$ cat src/rtl/hermes_cmd_queue_if.sv
// Signal bundle between the DMNI MMR front-end / Hermes engine and hermes_cmd_queue.
// master = front-end plus engine side, slave = the queue itself.
interface hermes_cmd_queue_if #(
  parameter int DEPTH = 4
);
  localparam int CW = $clog2(DEPTH) + 1;

  // Handshake: push_i is a one-cycle strobe with no ready; a push the queue cannot
  // take is dropped and flagged by a one-cycle overflow_o pulse in that same cycle.
  logic          push_i;
  logic          push_op_i;
  logic [31:0]   push_size_i;
  logic [31:0]   push_size_2_i;
  logic [31:0]   push_addr_i;
  logic [31:0]   push_addr_2_i;
  logic          flush_i;
  logic          full_o;
  logic          empty_o;
  logic [CW-1:0] count_o;
  logic          overflow_o;

  logic          hermes_send_active_i;
  logic          hermes_receive_active_i;
  logic          hermes_start_o;
  logic          hermes_operation_o;
  logic [31:0]   hermes_size_o;
  logic [31:0]   hermes_size_2_o;
  logic [31:0]   hermes_address_o;
  logic [31:0]   hermes_address_2_o;
  logic          busy_o;
  logic          done_o;
  logic          error_o;
  logic [1:0]    state_o;

  modport master (
    output push_i, push_op_i, push_size_i, push_size_2_i, push_addr_i, push_addr_2_i,
    output flush_i, hermes_send_active_i, hermes_receive_active_i,
    input  full_o, empty_o, count_o, overflow_o,
    input  hermes_start_o, hermes_operation_o, hermes_size_o, hermes_size_2_o,
    input  hermes_address_o, hermes_address_2_o, busy_o, done_o, error_o, state_o
  );

  modport slave (
    input  push_i, push_op_i, push_size_i, push_size_2_i, push_addr_i, push_addr_2_i,
    input  flush_i, hermes_send_active_i, hermes_receive_active_i,
    output full_o, empty_o, count_o, overflow_o,
    output hermes_start_o, hermes_operation_o, hermes_size_o, hermes_size_2_o,
    output hermes_address_o, hermes_address_2_o, busy_o, done_o, error_o, state_o
  );
endinterface

$ cat src/rtl/hermes_cmd_queue.sv
// Command FIFO in front of the Hermes DMA engine; issues one command at a time and waits for completion.
// Optional WAIT_ACT watchdog enabled by defining HERMES_CMDQ_TIMEOUT_EN.
module hermes_cmd_queue #(
  parameter int DEPTH          = 4,
  parameter int TIMEOUT_CYCLES = 1024
) (
  input logic               clk_i,
  input logic               rst_ni,
  hermes_cmd_queue_if.slave bus
);
  localparam int PW = $clog2(DEPTH);
  localparam int CW = PW + 1;

  if (DEPTH < 2 || (DEPTH & (DEPTH - 1)) != 0) begin : g_bad_depth
    $error("DEPTH must be a power of two >= 2");
  end
  if (TIMEOUT_CYCLES < 1) begin : g_bad_timeout
    $error("TIMEOUT_CYCLES must be >= 1");
  end

  typedef enum logic [1:0] {IDLE, ISSUE, WAIT_ACT, WAIT_DONE} state_e;

  typedef struct packed {
    logic        op;
    logic [31:0] size;
    logic [31:0] size_2;
    logic [31:0] addr;
    logic [31:0] addr_2;
  } cmd_t;

  cmd_t          mem [DEPTH];
  logic [PW-1:0] wr_ptr_q, rd_ptr_q;
  logic [CW-1:0] count_q;
  state_e        state_q, state_d;

  logic          op_q;
  logic [31:0]   size_q, size_2_q, addr_q, addr_2_q;

  logic full, empty, busy, sel, push_ok, overflow;
  logic pop, load, start, done;

  assign full     = (count_q == CW'(DEPTH));
  assign empty    = (count_q == '0);
  assign busy     = (state_q != IDLE);
  assign sel      = op_q ? bus.hermes_receive_active_i : bus.hermes_send_active_i;
  // A full queue still takes a push when the head retires in the same cycle.
  assign push_ok  = bus.push_i && !bus.flush_i && (!full || pop);
  assign overflow = bus.push_i && !bus.flush_i && full && !pop;

`ifdef HERMES_CMDQ_TIMEOUT_EN
  localparam int TW = $clog2(TIMEOUT_CYCLES + 1);
  logic [TW-1:0] to_cnt_q;
  logic          time_out;

  always_ff @(posedge clk_i or negedge rst_ni) begin
    if (!rst_ni) begin
      to_cnt_q <= '0;
    end else if (state_q == WAIT_ACT) begin
      to_cnt_q <= to_cnt_q + TW'(1);
    end else begin
      to_cnt_q <= '0;
    end
  end
`endif

  always_comb begin
    state_d = state_q;
    pop     = 1'b0;
    load    = 1'b0;
    start   = 1'b0;
    done    = 1'b0;
`ifdef HERMES_CMDQ_TIMEOUT_EN
    time_out = 1'b0;
`endif
    case (state_q)
      IDLE: begin
        if (!empty && !bus.hermes_send_active_i && !bus.hermes_receive_active_i) begin
          load    = 1'b1;
          state_d = ISSUE;
        end
      end
      ISSUE: begin
        start   = 1'b1;
        state_d = WAIT_ACT;
      end
      WAIT_ACT: begin
        if (sel) begin
          state_d = WAIT_DONE;
        end
`ifdef HERMES_CMDQ_TIMEOUT_EN
        else if (to_cnt_q == TW'(TIMEOUT_CYCLES - 1)) begin
          pop      = 1'b1;
          time_out = 1'b1;
          state_d  = IDLE;
        end
`endif
      end
      WAIT_DONE: begin
        if (!sel) begin
          pop     = 1'b1;
          done    = 1'b1;
          state_d = IDLE;
        end
      end
      default: state_d = IDLE;
    endcase
  end

  always_ff @(posedge clk_i or negedge rst_ni) begin
    if (!rst_ni) state_q <= IDLE;
    else         state_q <= state_d;
  end

  // Flush keeps only the in-flight head; if that head retires this cycle nothing remains.
  always_ff @(posedge clk_i or negedge rst_ni) begin
    if (!rst_ni) begin
      wr_ptr_q <= '0;
      rd_ptr_q <= '0;
      count_q  <= '0;
    end else begin
      if (pop) rd_ptr_q <= rd_ptr_q + PW'(1);
      if (bus.flush_i) begin
        wr_ptr_q <= rd_ptr_q + PW'(busy);
        count_q  <= CW'(busy && !pop);
      end else begin
        if (push_ok) wr_ptr_q <= wr_ptr_q + PW'(1);
        case ({push_ok, pop})
          2'b10:   count_q <= count_q + CW'(1);
          2'b01:   count_q <= count_q - CW'(1);
          default: count_q <= count_q;
        endcase
      end
    end
  end

  always_ff @(posedge clk_i) begin
    if (push_ok) begin
      mem[wr_ptr_q] <= '{op:     bus.push_op_i,
                         size:   bus.push_size_i,
                         size_2: bus.push_size_2_i,
                         addr:   bus.push_addr_i,
                         addr_2: bus.push_addr_2_i};
    end
  end

  // Fields are captured on entry to ISSUE so they are valid alongside the start pulse.
  always_ff @(posedge clk_i or negedge rst_ni) begin
    if (!rst_ni) begin
      op_q     <= 1'b0;
      size_q   <= '0;
      size_2_q <= '0;
      addr_q   <= '0;
      addr_2_q <= '0;
    end else if (load) begin
      op_q     <= mem[rd_ptr_q].op;
      size_q   <= mem[rd_ptr_q].size;
      size_2_q <= mem[rd_ptr_q].size_2;
      addr_q   <= mem[rd_ptr_q].addr;
      addr_2_q <= mem[rd_ptr_q].addr_2;
    end
  end

  assign bus.full_o             = full;
  assign bus.empty_o            = empty;
  assign bus.count_o            = count_q;
  assign bus.overflow_o         = overflow;
  assign bus.hermes_start_o     = start;
  assign bus.hermes_operation_o = op_q;
  assign bus.hermes_size_o      = size_q;
  assign bus.hermes_size_2_o    = size_2_q;
  assign bus.hermes_address_o   = addr_q;
  assign bus.hermes_address_2_o = addr_2_q;
  assign bus.busy_o             = busy;
  assign bus.done_o             = done;
  assign bus.state_o            = state_q;
`ifdef HERMES_CMDQ_TIMEOUT_EN
  assign bus.error_o            = time_out;
`else
  assign bus.error_o            = 1'b0;
`endif
endmodule
$ cat src/flat_wrapper.sv
// flat-port wrapper written by rule: the top's interface ports become plain ports
module hermes_cmd_queue_flat 
#(
  parameter int DEPTH          = 4,
  parameter int TIMEOUT_CYCLES = 1024
)
  (clk_i, rst_ni, bus_push_i, bus_push_op_i, bus_push_size_i, bus_push_size_2_i, bus_push_addr_i, bus_push_addr_2_i, bus_flush_i, bus_hermes_send_active_i, bus_hermes_receive_active_i, bus_full_o, bus_empty_o, bus_count_o, bus_overflow_o, bus_hermes_start_o, bus_hermes_operation_o, bus_hermes_size_o, bus_hermes_size_2_o, bus_hermes_address_o, bus_hermes_address_2_o, bus_busy_o, bus_done_o, bus_error_o, bus_state_o);
  hermes_cmd_queue_if #(.DEPTH(DEPTH)) bus_i ();
  input logic clk_i;
  input logic rst_ni;
  input wire logic [$bits(bus_i.push_i)-1:0] bus_push_i;
  input wire logic [$bits(bus_i.push_op_i)-1:0] bus_push_op_i;
  input wire logic [$bits(bus_i.push_size_i)-1:0] bus_push_size_i;
  input wire logic [$bits(bus_i.push_size_2_i)-1:0] bus_push_size_2_i;
  input wire logic [$bits(bus_i.push_addr_i)-1:0] bus_push_addr_i;
  input wire logic [$bits(bus_i.push_addr_2_i)-1:0] bus_push_addr_2_i;
  input wire logic [$bits(bus_i.flush_i)-1:0] bus_flush_i;
  input wire logic [$bits(bus_i.hermes_send_active_i)-1:0] bus_hermes_send_active_i;
  input wire logic [$bits(bus_i.hermes_receive_active_i)-1:0] bus_hermes_receive_active_i;
  output wire logic [$bits(bus_i.full_o)-1:0] bus_full_o;
  output wire logic [$bits(bus_i.empty_o)-1:0] bus_empty_o;
  output wire logic [$bits(bus_i.count_o)-1:0] bus_count_o;
  output wire logic [$bits(bus_i.overflow_o)-1:0] bus_overflow_o;
  output wire logic [$bits(bus_i.hermes_start_o)-1:0] bus_hermes_start_o;
  output wire logic [$bits(bus_i.hermes_operation_o)-1:0] bus_hermes_operation_o;
  output wire logic [$bits(bus_i.hermes_size_o)-1:0] bus_hermes_size_o;
  output wire logic [$bits(bus_i.hermes_size_2_o)-1:0] bus_hermes_size_2_o;
  output wire logic [$bits(bus_i.hermes_address_o)-1:0] bus_hermes_address_o;
  output wire logic [$bits(bus_i.hermes_address_2_o)-1:0] bus_hermes_address_2_o;
  output wire logic [$bits(bus_i.busy_o)-1:0] bus_busy_o;
  output wire logic [$bits(bus_i.done_o)-1:0] bus_done_o;
  output wire logic [$bits(bus_i.error_o)-1:0] bus_error_o;
  output wire logic [$bits(bus_i.state_o)-1:0] bus_state_o;
  assign bus_i.push_i = bus_push_i;
  assign bus_i.push_op_i = bus_push_op_i;
  assign bus_i.push_size_i = bus_push_size_i;
  assign bus_i.push_size_2_i = bus_push_size_2_i;
  assign bus_i.push_addr_i = bus_push_addr_i;
  assign bus_i.push_addr_2_i = bus_push_addr_2_i;
  assign bus_i.flush_i = bus_flush_i;
  assign bus_i.hermes_send_active_i = bus_hermes_send_active_i;
  assign bus_i.hermes_receive_active_i = bus_hermes_receive_active_i;
  assign bus_full_o = bus_i.full_o;
  assign bus_empty_o = bus_i.empty_o;
  assign bus_count_o = bus_i.count_o;
  assign bus_overflow_o = bus_i.overflow_o;
  assign bus_hermes_start_o = bus_i.hermes_start_o;
  assign bus_hermes_operation_o = bus_i.hermes_operation_o;
  assign bus_hermes_size_o = bus_i.hermes_size_o;
  assign bus_hermes_size_2_o = bus_i.hermes_size_2_o;
  assign bus_hermes_address_o = bus_i.hermes_address_o;
  assign bus_hermes_address_2_o = bus_i.hermes_address_2_o;
  assign bus_busy_o = bus_i.busy_o;
  assign bus_done_o = bus_i.done_o;
  assign bus_error_o = bus_i.error_o;
  assign bus_state_o = bus_i.state_o;
  hermes_cmd_queue #(.DEPTH(DEPTH), .TIMEOUT_CYCLES(TIMEOUT_CYCLES)) u_core (.clk_i(clk_i), .rst_ni(rst_ni), .bus(bus_i));
endmodule
$ cat config.mk
export PLATFORM = asap7
export DESIGN_NAME = hermes_cmd_queue_flat
export DESIGN_NICKNAME = d
export VERILOG_FILES = /design/src/rtl/hermes_cmd_queue_if.sv /design/src/rtl/hermes_cmd_queue.sv /design/src/flat_wrapper.sv
export SDC_FILE = /design/constraint.sdc
export NUM_CORES = 1
export LEC_CHECK = 0
export ABC_AREA = 0
export BUFFER_PORTS_ARGS = -buffer_cell BUFx2_ASAP7_75t_R
export CORE_MARGIN = 1
export CORE_UTILIZATION = 54
export CORNER = WC
export DETAILED_ROUTE_END_ITERATION = 12
export PLACE_DENSITY = 0.78
export SLEW_MARGIN = 20
export SYNTH_ARGS = -nofsm -noshare
export SYNTH_HDL_FRONTEND = slang
export SYNTH_SLANG_ARGS = --single-unit
$ cat constraint.sdc
# times in ps, capacitances in fF
create_clock -name clk_i -period 360 [get_ports clk_i]
set_input_delay 54 -clock clk_i [delete_from_list [all_inputs] [get_ports clk_i]]
set_output_delay 54 -clock clk_i [all_outputs]
set_load 2 [all_outputs]
Word level (Yosys, flattened, before mapping):

Memories as Yosys holds them, arrays and structs flattened. A register that Yosys moved wholly into a read port is not among the register bits.
Index checks and enable logic that the tools add are counted.

* register bits after elaboration: 9
* RAM bits: 516
* input port bits: 135
* output and inout bits: 141
* logic and storage cells: 56
* memories: 1

Memories
* u_core.mem: depth 4, bits a word 129, read ports 1, clocked after Yosys merged registers in 1, write ports 1, line hermes_cmd_queue.sv:31 `cmd_t mem [DEPTH];`

* add/sub/neg operators: 5
* equality and inequality tests: 9
* mux-type cells: 16
* reduce and logical (&&, ||, !) cells: 21

Operators by type and width (count)
* 2-to-1 mux 2 bit: 5
* 2-to-1 mux 1 bit: 8
* one-hot mux 2 bit (4 select lines): 1
* logical AND 1 bit: 7
* zero test 1 bit: 7
* equality test 2 bit (second input constant): 3
* one-hot mux 3 bit (2 select lines): 1
* adder 2 x 1 -> 2 bit (second input constant): 2
* equality test 2 x 1 -> 1 bit (second input constant): 2
* != test 2 x 1 -> 1 bit (second input constant): 2
* nonzero test 2 bit: 2
* adder 3 x 1 -> 3 bit (second input constant): 1
* equality test 3 bit (second input constant): 1
* zero test 3 bit: 1
* 2-to-1 mux 3 bit: 1
* AND reduction 3 bit: 1
* nonzero test 3 bit: 1
* subtractor 3 x 1 -> 3 bit (second input constant): 1
* adder 2 x 1 -> 2 bit: 1
* zero test 2 bit: 1
* != test 2 bit (second input constant): 1
* logical OR 1 bit: 1

Logic depth before layout (Yosys ltp):

Gate-level depths: netlist of run 1.

* word-level depth: 8
* depth in mapped cells: 8
* depth with buffers taken out: 5

Worst setup path before layout of run 1:

No wires, ideal clock.

* kind: register to register
* start point: reg u_core.count_q[0] (netlist: u_core.bus.count_o[0])
* end point: mem u_core.mem[0][41] in the netlist's numbering
* library setup time: 28.2 ps
* arrival: 391.7 ps
* data required time: 331.8 ps
* slack: -59.9 ps
* stages on the path, launching flop included: 9
* path buffers: 3
* period minus slack after synthesis: 419.9 ps
* cell sequence: DFFASRHQNx1 -> NAND2x1 -> NOR2x2 -> AO21x1 -> BUFx6f -> BUFx12f -> BUFx12f -> NAND2x1 -> OA21x2

* cells in the longest elaborated chain, start to end: 6

Ends and longest elaborated chain
* start: declaration: line hermes_cmd_queue.sv:33 `logic [CW-1:0] count_q;`
* start signal: assignment: line hermes_cmd_queue.sv:124 `count_q <= CW'(busy && !pop);`
* start signal: assignment: line hermes_cmd_queue.sv:128 `2'b10: count_q <= count_q + CW'(1);`
* start signal: assignment: line hermes_cmd_queue.sv:129 `2'b01: count_q <= count_q - CW'(1);`
* equality test 3 bit: line hermes_cmd_queue.sv:42 `assign full = (count_q == CW'(DEPTH));`
* named net bus_full_o: line flat_wrapper.sv:20 `output wire logic [$bits(bus_i.full_o)-1:0] bus_full_o;`
* zero test 1 bit: line hermes_cmd_queue.sv:47 `assign push_ok = bus.push_i && !bus.flush_i && (!full || pop);`
* logical OR 1 bit: line hermes_cmd_queue.sv:47
* logical AND 1 bit: line hermes_cmd_queue.sv:47
* 2-to-1 mux 1 bit: line hermes_cmd_queue.sv:137 `if (push_ok) begin`
* 2-to-1 mux 1 bit (not written as such): line hermes_cmd_queue.sv:138 `mem[wr_ptr_q] <= '{op: bus.push_op_i,`
* end: declaration: line hermes_cmd_queue.sv:31

The timed path passes the listed nets, and every way through them passes these cells.

Worst setup path in the final report of run 1:

* start point: reg u_core.op_q (netlist: u_core.bus.hermes_operation_o), read port of u_core.mem
* end point: mem u_core.mem[3][118] in the netlist's numbering

* cells in the longest elaborated chain, start to end: 7

Ends and longest elaborated chain
* start: declaration: line hermes_cmd_queue.sv:36 `logic op_q;`
* 2-to-1 mux 1 bit: line hermes_cmd_queue.sv:45 `assign sel = op_q ? bus.hermes_receive_active_i : bus.hermes_send_active_i;`
* 2-to-1 mux 1 bit: line hermes_cmd_queue.sv:99 `if (!sel) begin`
* 2-to-1 mux 1 bit: line hermes_cmd_queue.sv:75 `case (state_q)`
* logical OR 1 bit: line hermes_cmd_queue.sv:47
* logical AND 1 bit: line hermes_cmd_queue.sv:47
* 2-to-1 mux 1 bit: line hermes_cmd_queue.sv:137
* 2-to-1 mux 1 bit (not written as such): line hermes_cmd_queue.sv:138

Every way passes these cells.

==> impl_metrics.py, run 1 <==
metrics = {
    "status": {
        "status": "finished, violations left",
        "violations": "setup timing",
    },
    "final_layout": {
        "drive_gt1_share_pct": 50.3,
        "final_area_um2": 535,
        "multiInputGateArea_um2": 189,
        "filler_cell_count": 3493,
        "diodes": 0,
        "fin_nets": 4094,
        "final_common_cell": "BUFx2",
        "final_util_pct": 68.8,
        "area_growth_pct": 26.0,
        "final_cell_mix": "582 x BUFx2, 520 x OA21x2, 516 x DFFHQNx1",
        "seqCellArea_um2": 203,
    },
    "setup_path": {
        "cp_data_required_time_ps": 468,
        "worstSetupStartpointType": "register",
        "reg2reg_to": "u_core.mem[3][118]$_DFFE_PP_",
        "crit_path_start": "u_core.bus.hermes_operation_o$_DFFE_PN0P_",
        "criticalPathCategory": "register to register",
        "reg2reg_depth": 10,
        "path_max_fanout": 8,
        "cp-endpoint": "u_core.mem[3][118]$_DFFE_PP_",
        "end_kind": "register",
        "arrival_ps": 591,
        "worst-r2r-setup-slack_ps": -123,
        "rr_startpoint": "u_core.bus.hermes_operation_o$_DFFE_PN0P_",
    },
    "synthesis": {
        "synth_ff_type": "DFFHQNx1",
        "synth_cells": 3149,
        "ys_seq_area_share_pct": 47.8,
        "avgSynthCellArea_um2": 0.135,
        "ys_warn_count": 1,
        "synth_cell_type_count": 31,
        "ys_ff_latch": 654,
        "synth.cell_area_um2": 425,
        "async_reset_ff_share_pct": 21.1,
    },
    "global_routing": {
        "grt_pass1_wl_um": 14500,
        "grt_max_degree": 67,
        "grt_pass1_vias": 27341,
        "grt_overflow": 0,
        "grt_util_all_layers_pct": 12.4,
    },
    "placed_design": {
        "globalplace.congestion": 0.589,
        "place.detailed.hpwl_um": 5850,
        "placed_area_um2": 457,
        "io_buffers": 274,
    },
    "power": {
        "power.density_nw_per_um2": 17400,
        "power_mw": 9.32,
        "leakage_nw": 6840,
        "irDropWorstVdd_mv": 9.26,
    },
    "clock_tree": {
        "cts_buffers": 38,
        "clk_latency_ps": 135,
        "clkTransAtPathRegs_ps": 23,
        "cts_tree": "built",
        "cts_sinks": 654,
        "root_buffer": "BUFx8",
        "cts_htree_levels": 2,
        "clock_path_buffers": 3,
    },
    "hold_path": {
        "holdPathStages": 4,
        "hp-class": "input pin to register",
        "hp-start": "bus_push_addr_2_i[23]",
    },
    "route": {
        "drt_first_iter_violations": 682,
        "drt-pass1-iter-count": 4,
        "drcViolationCount": 0,
        "routedWlPerCell_um": 2.35,
        "routed_wl_um": 9990,
        "vias": 30722,
        "vias_per_cell": 7.23,
        "ant_nets": 0,
    },
    "floorplan": {
        "die_w_um": 30.0,
        "die_y_um": 30.0,
        "pin_count": 276,
        "num_rows": 103,
        "design.core.area_um2": 778,
        "fp.dieArea_um2": 902,
        "start_util_pct": 54.6,
    },
    "timing": {
        "finalMaxSlewViolations": 0,
        "worst_slew_pin_slew_ps": 202,
        "finalWorstSetupSlack_ps": -123,
        "period_minus_slack_ps": 483,
        "fin_skew_ps": 14.4,
        "rsz0062_at_grt": "yes",
        "timing.final.crit_share_pct": 134,
        "slew_headroom_pct": 36.9,
        "hold_violations": 0,
        "setup_violations": 665,
        "fmax_mhz": 2070,
    },
    "run": {
        "cap_violations": 0,
    },
}
==> critical path, cell delays in order (launching register included) <==
cell and delay, ps:
DFFASRHQNx1 98, AND2x2 45, AO211x2 39, BUFx3 30, BUFx6f 26, AO21x2 48
BUFx6f 38, BUFx12f 33, BUFx12f 38, NAND2x2 17, OA21x2 33
==> per-layer routing <==
layer / global-route usage [%] / wire length (µm)
M2: 30.1 / 3620
M3: 25.9 / 4980
M4: 2.22 / 1120
M5: 2.24 / 259
M6: 0 / 2
M7: 0.118 / 10
==> logic make-up (layout without fill, tap and decap cells) <==
group,Yosys count,after routing,synth area share [%]
and+or+nand+nor,930,931,19.2
AOI/OAI and AO/OA,925,925,22.7
DFF,654,654,47.8
buffers and inverters,633,1335,10.1
xor gates and xnor gates,5,5,0.189
other,2,139,0.0206
==> registers in the layout, indices dropped and copies added, names as in the netlist <==
signal / flops
u_core.bus.hermes_size_o: 32
u_core.bus.hermes_address_2_o: 32
u_core.bus.hermes_size_2_o: 32
u_core.bus.count_o: 3
u_core.bus.hermes_operation_o: 1
u_core.mem: 516
u_core.bus.hermes_address_o: 32
u_core.rd_ptr_q: 2
u_core.wr_ptr_q: 2
u_core.bus.state_o: 2
==> worst min path at each step <==
stage,endpoint,slack [ps]
2_1_floorplan,u_core.bus.count_o[0]$_DFFE_PN0P_,26
3_3_place_gp,u_core.bus.hermes_size_2_o[28]$_DFFE_PN0P_,69
3_5_place_dp,u_core.bus.hermes_size_2_o[30]$_DFFE_PN0P_,69
4_1_cts,u_core.mem[1][93]$_DFFE_PP_,3
5_1_grt,u_core.mem[1][23]$_DFFE_PP_,0.1
6_report,u_core.mem[1][23]$_DFFE_PP_,10
==> per-stage QoR <==
stage / hold WS (ps) / setup TNS, ps / setup WS [ps] / std cells
after floorplan: 25.8 / -33094 / -59.8 / 3286
after global placement: 68.6 / -27298 / -51.0 / 3780
after detailed placement: 68.9 / -28338 / -53.8 / 3780
after CTS: 3.17 / -62610 / -118 / 4197
after global routing: 0.142 / -71311 / -131 / 4247
final: 9.68 / -65304 / -123 / 4247
==> final cells by class <==
class / instances / area share [%]
Timing Repair Buffer: 863 / 17.9
Tap cell: 258 / 1.41
Clock inverter: 9 / 0.139
Multi-Input combinational cell: 1861 / 35.3
Inverter: 400 / 3.34
Tie cell: 139 / 1.14
Sequential cell: 654 / 37.9
Timing Repair inverter: 2 / 0.0463
Clock buffer: 61 / 2.79
==> cell usage after synthesis, types with 2 or more instances <==
master	count	area share, %
NAND2x1	647	13
OA21x2	520	12
DFFHQNx1	516	35
INVx1	397	4.1
OA211x2	258	7.1
AO21x1	140	2.9
DFFASRHQNx1	138	12
OR3x1	133	2.7
AND2x2	131	2.7
BUFx2	114	2.0
BUFx3	69	1.4
BUFx12f	33	2.0
BUFx6f	14	0.48
XNOR2x2	5	0.19
AND3x1	4	0.082
OR2x2	4	0.082
OR4x1	4	0.096
BUFx4f	3	0.082
INVx2	3	0.041
NOR2x1	3	0.062
AND4x1	2	0.048
AOI21x1	2	0.055
==> power breakdown <==
| part | leakage [nW] | switching (mW) | internal (mW) |
|---|---|---|---|
| sequential | 2000 | 0.546 | 3.23 |
| combinational | 4510 | 1.77 | 2.50 |
| clock | 327 | 0.588 | 0.677 |
| total | 6840 | 2.90 | 6.41 |
==> repair_timing <==
item	CTS	global route
setup buffers	42	21
hold buffers	263	0
cloned	43	36
pin swaps	12	48
gates resized for setup	269	300
endpoints found under the setup margin	659	670
hold endpoints to repair	591	0
Power figures use the tool's default switching activity.
==> inputs of run 2 (changes only) <==
Settings changed: RECOVER_POWER set to 50.
==> run 2 against run 1 <==
Net effect:
- the run still ends with setup timing unresolved
- non-clock buffer count did not move
- core utilization barely moved
- clock power hardly changed
- clock skew about the same
- combinational power hardly changed
- setup slack unchanged
- cell count is the same
- register-to-register slack about the same
- highest routed layer unchanged
==> impl_metrics.py, run 2 (synthesis gave the netlist of run 1 again) <==
metrics = {
    "setup_path": {
        "cpPeakStageDelay_ps": 98,
        "arrival_ps": 591,
        "crit_path_start": "u_core.bus.hermes_operation_o$_DFFE_PN0P_",
        "path_max_fanout": 8,
        "worstSetupStartpointType": "register",
        "criticalPathCategory": "register to register",
        "rr_startpoint": "u_core.bus.hermes_operation_o$_DFFE_PN0P_",
        "cp_cell_sequence": "AND2x2 -> AO211x2 -> BUFx3 -> BUFx6f -> AO21x2 -> BUFx6f -> BUFx12f -> BUFx12f -> NAND2x2 -> OA21x2",
        "cp_data_required_time_ps": 468,
        "cp_top_family": "buffers and inverters",
        "critPathBufInv": 5,
        "slowest_stage": "DFFASRHQNx1",
        "end_kind": "register",
    },
    "floorplan": {
        "design.core.area_um2": 778,
        "fp.dieArea_um2": 902,
        "die_w_um": 30.0,
        "pin_count": 276,
        "num_rows": 103,
        "die_y_um": 30.0,
        "start_util_pct": 54.6,
    },
    "timing": {
        "setup_violations": 665,
        "worst_slew_pin_slew_ps": 202,
        "finalWorstSetupSlack_ps": -123,
        "finalMaxSlewViolations": 0,
        "fin_skew_ps": 14.5,
        "period_minus_slack_ps": 483,
        "timing.final.crit_share_pct": 134,
        "fmax_mhz": 2070,
        "rsz0062_at_grt": "yes",
        "slew_headroom_pct": 36.9,
        "hold_violations": 0,
    },
    "clock_tree": {
        "cts_htree_levels": 2,
        "clock_path_buffers": 3,
        "clkTransAtPathRegs_ps": 23,
        "cts_tree": "built",
        "clk_latency_ps": 136,
        "cts_buffers": 38,
        "root_buffer": "BUFx8",
        "cts_sinks": 654,
    },
    "placed_design": {
        "io_buffers": 274,
        "globalplace.congestion": 0.589,
        "pre_cts_ws_ps": -53.8,
        "place.detailed.hpwl_um": 5850,
    },
    "final_layout": {
        "drive_gt1_share_pct": 50.3,
        "diodes": 0,
        "final_util_pct": 68.7,
        "fin_nets": 4094,
        "largest_reg_flops": 516,
        "top_register": "u_core.mem",
        "filler_cell_count": 3503,
        "final_cell_mix": "590 x BUFx2, 520 x OA21x2, 516 x DFFHQNx1",
        "area_growth_pct": 25.9,
        "final_common_cell": "BUFx2",
    },
    "route": {
        "routedWlPerCell_um": 2.35,
        "drcViolationCount": 0,
        "vias_per_cell": 7.23,
        "drt-pass1-iter-count": 4,
        "routed_wl_um": 9990,
        "drt_first_iter_violations": 683,
        "vias": 30722,
        "ant_nets": 0,
    },
    "global_routing": {
        "grt_pass1_wl_um": 14500,
        "grt_overflow": 0,
        "grt_util_all_layers_pct": 12.4,
        "grt_pass1_vias": 27341,
        "grt_max_degree": 67,
    },
    "status": {
        "status": "finished, violations left",
        "violations": "setup timing",
    },
    "power": {
        "leakage_nw": 6830,
        "power.density_nw_per_um2": 17400,
        "irDropWorstVdd_mv": 9.26,
    },
    "hold_path": {
        "hp-class": "input pin to register",
        "hp-start": "bus_push_addr_2_i[23]",
    },
    "run": {
        "cap_violations": 0,
    },
}
run 2: area by class of cell:
type	instances	area (µm²)	share of cell area, %
timing repair inverter	2	0.248	0.0464
multi-input combinational	1861	189	35.3
tap	258	7.52	1.41
sequential	654	203	37.9
timing repair buffer	863	95.6	17.9
inverter	400	17.8	3.34
clock buffer	61	14.9	2.79
clock inverter	9	0.744	0.139
tie	139	6.08	1.14
run 2: per-layer routing:
layer	up-vias	wire length, µm	global-route usage (%)
M2	16826	3620	30.1
M7	-	10	0.118
M6	2	2	0
M3	1984	4980	25.9
M5	4	259	2.24
M1	11658	-	-
M4	248	1110	2.22
run 2: repair_timing:
action | CTS | global route
hold buffers | 263 | 0
endpoints found under the setup margin | 659 | 670
pin swaps | 12 | 48
gates resized for setup | 269 | 300
setup buffers | 42 | 21
cloned | 43 | 36
endpoints found under the hold margin | 591 | 0
run 2: final timing paths:
path / endpoint / slack (ps) / cells after the start
setup reg to reg: u_core.mem[3][118]$_DFFE_PP_ / -123 / 10
min in group asynchronous: u_core.bus.hermes_size_2_o[26]$_DFFE_PN0P_ / 61 / 4
hold reg to reg: u_core.mem[3][102]$_DFFE_PP_ / 97 / 2
hold / removal: u_core.mem[1][23]$_DFFE_PP_ / 10 / 4
setup / recovery: u_core.mem[3][118]$_DFFE_PP_ / -123 / 10
max in group asynchronous: u_core.bus.hermes_address_o[14]$_DFFE_PN0P_ / 203 / 5
run 2: per-stage QoR:
step | setup TNS, ps | total power, mW | cells | area [µm²] | hold WS (ps)
final | -65291 | 9.32 | 4247 | 535 | 9.62
after detailed placement | -28338 | 7.55 | 3780 | 457 | 68.9
after CTS | -62610 | 9.04 | 4197 | 514 | 3.17
after floorplan | -33094 | 6.97 | 3286 | 433 | 25.8
after global routing | -71311 | 9.60 | 4247 | 535 | 0.142
after global placement | -27298 | 7.51 | 3780 | 457 | 68.6
run 2: worst min-delay path, cell delays in order:
cell and delay, ps:
BUFx2 23, BUFx2 26, BUFx2 31, AO21x1 31
run 2: report_power, final:
group          switching [mW]  internal (mW)  total, mW  leakage [nW]
Clock                   0.588          0.677       1.27           327
Sequential              0.546           3.23       3.78          2000
Combinational            1.77           2.50       4.27          4500
==> inputs of run 3 (changes only) <==
Settings changed: GPL_TIMING_DRIVEN set to 0.
==> run 3 against run 2 <==
Net effect:
- the flow finishes with violations (slew limit, setup timing)
- critical endpoint is now u_core.mem[3][56]$_DFFE_PP_
- cell count is 0.14% higher
- sequential share of layout area is 1.1 points higher
- clock-buffer cell count decreased by 6
- register-to-register slack got worse by 8 ps
- sequential power shrank 2%
==> impl_metrics.py, run 3 (synthesis gave the netlist of run 1 again) <==
metrics = {
    "status": {
        "status": "finished, violations left",
        "violations": "slew limit, setup timing",
    },
    "global_routing": {
        "grt_max_degree": 52,
        "grt_pass1_vias": 27643,
        "grt_util_all_layers_pct": 13.5,
        "grt_overflow": 0,
        "grt_pass1_wl_um": 15300,
    },
    "timing": {
        "finalWorstSetupSlack_ps": -131,
        "hold_violations": 0,
        "period_minus_slack_ps": 491,
        "slew_headroom_pct": -20.5,
        "fmax_mhz": 2040,
        "worst_slew_pin_slew_ps": 385,
        "setup_violations": 666,
        "finalMaxSlewViolations": 103,
        "rsz0062_at_grt": "yes",
        "setup_tns_ps": -65213,
        "fin_skew_ps": 16.1,
        "timing.final.crit_share_pct": 136,
    },
    "power": {
        "pwr-share-seq_pct": 40.7,
        "switchingPower_mw": 2.87,
        "intPower_mw": 6.23,
        "power.density_nw_per_um2": 17500,
        "switching_share_pct": 31.5,
        "leakage_nw": 6460,
        "pwr-share-comb_pct": 45.7,
        "power_frac_clock_pct": 13.6,
        "irDropWorstVdd_mv": 7.55,
    },
    "clock_tree": {
        "cts_htree_levels": 2,
        "cts_tree": "built",
        "cts_buffers": 38,
        "clk_latency_ps": 140,
        "clock_path_buffers": 3,
        "root_buffer": "BUFx8",
        "cts_sinks": 654,
        "clkTransAtPathRegs_ps": 25,
    },
    "hold_path": {
        "holdPathEnd": "u_core.mem[1][124]$_DFFE_PP_",
        "holdPathStages": 4,
        "hp-start": "bus_push_size_i[28]",
        "hp-class": "input pin to register",
    },
    "final_layout": {
        "top_register": "u_core.mem",
        "final_common_cell": "NAND2x1",
        "largest_reg_flops": 516,
        "fin_nets": 4102,
        "area_growth_pct": 22.4,
        "final_util_pct": 66.8,
        "diodes": 0,
        "final_cell_mix": "647 x NAND2x1, 637 x BUFx2, 520 x OA21x2",
        "drive_gt1_share_pct": 46.8,
    },
    "setup_path": {
        "criticalPathCategory": "register to register",
        "path_max_fanout": 10,
        "worstSetupStartpointType": "register",
        "end_kind": "register",
        "rr_startpoint": "u_core.bus.hermes_operation_o$_DFFE_PN0P_",
        "reg2reg_to": "u_core.mem[3][56]$_DFFE_PP_",
        "reg2reg_depth": 10,
        "cp_data_required_time_ps": 478,
        "worst-r2r-setup-slack_ps": -131,
        "arrival_ps": 609,
    },
    "route": {
        "routed_wl_um": 10300,
        "drt_first_iter_violations": 654,
        "vias_per_cell": 7.22,
        "ant_nets": 0,
        "vias": 30700,
        "routedWlPerCell_um": 2.43,
        "drt-pass1-iter-count": 4,
        "drcViolationCount": 0,
    },
    "placed_design": {
        "io_buffers": 274,
        "place.detailed.hpwl_um": 6590,
        "globalplace.congestion": 0.580,
    },
    "floorplan": {
        "fp.dieArea_um2": 902,
        "num_rows": 103,
        "design.core.area_um2": 778,
        "start_util_pct": 54.6,
        "die_y_um": 30.0,
        "pin_count": 276,
        "die_w_um": 30.0,
    },
    "run": {
        "cap_violations": 0,
    },
}
## run 3: cell types whose count changed in the layout (fill, tap and decap cells not counted), sizes merged
cell,change
CKINVDC,+2
BUF,+5
OR2,-1
## run 3: layer usage
layer | GRT usage [%] | vias up | share of wire, % | wire length, µm
M6 | 0 | 2 | 0 | 0
M7 | 0 | - | 0.0097 | 1
M4 | 2.42 | 223 | 11 | 1090
M5 | 2.62 | 2 | 2.8 | 294
M1 | - | 11671 | - | -
M3 | 28.1 | 1892 | 49 | 5080
M2 | 32.6 | 16910 | 37 | 3850
## run 3: critical path, cell delays in order, from the launching register on
cell	delay [ps]
DFFASRHQNx1	101
AND2x2	46
AO211x2	41
BUFx2	40
AO21x1	39
BUFx6f	34
BUFx16f	37
BUFx2	38
BUFx12f	32
NAND2x1	17
OA21x2	34
## run 3: final cells by class
class | count | area [µm²]
multi-input combinational | 1860 | 181
tap | 258 | 7.52
inverter | 400 | 17.6
buffer | 232 | 35.2
clock buffer | 55 | 13.5
timing repair buffer | 642 | 54.5
fill | 4023 | 258
clock inverter | 13 | 1.90
tie | 139 | 6.08
sequential | 654 | 203
## run 3: how the worst max path moves through the flow
| stage | startpoint | endpoint | slack (ps) | depth (start not counted) |
|---|---|---|---|---|
| 5_1_grt | u_core.bus.hermes_operation_o$_DFFE_PN0P_ | bus_overflow_o | -144 | 5 |
| 3_5_place_dp | u_core.bus.state_o[1]$_DFFE_PN0P_ | u_core.bus.hermes_size_2_o[24]$_DFFE_PN0P_ | -163 | 6 |
| 2_1_floorplan | u_core.bus.count_o[0]$_DFFE_PN0P_ | u_core.mem[0][41]$_DFFE_PP_ | -60 | 8 |
| 6_report | u_core.bus.hermes_operation_o$_DFFE_PN0P_ | u_core.mem[3][56]$_DFFE_PP_ | -131 | 10 |
| 3_3_place_gp | rst_ni | u_core.bus.hermes_address_2_o[27]$_DFFE_PN0P_ | -167 | 1 |
| 4_1_cts | u_core.bus.hermes_operation_o$_DFFE_PN0P_ | bus_overflow_o | -134 | 5 |
## run 3: power groups by stage
stage	sequential, mW	combinational, mW	clock [mW]
floorplan	3.72	3.25	0
global route	3.75	4.34	1.29
global placement	3.77	3.84	0
detailed placement	3.77	3.87	0
CTS	3.71	4.12	1.24
finish	3.71	4.16	1.24
## run 3: timing repair
action | 4_1_cts | 5_1_grt
hold endpoints to repair | 621 | 9
setup buffers | 45 | 9
endpoints found under the setup margin | 672 | 685
pin swaps | 9 | 2
gates cloned | 31 | 2
hold buffers | 272 | 7
## run 3: through the flow
stage	hold WS, ps	setup slack [ps]	instance area (µm²)	power, mW	std cells
after floorplan	25.8	-59.8	433	6.97	3286
after global placement	96.9	-167	461	7.60	3818
after detailed placement	72.8	-163	462	7.64	3820
after CTS	0.0769	-134	517	9.07	4235
after global routing	0.407	-144	520	9.38	4253
final	6.99	-131	520	9.10	4253
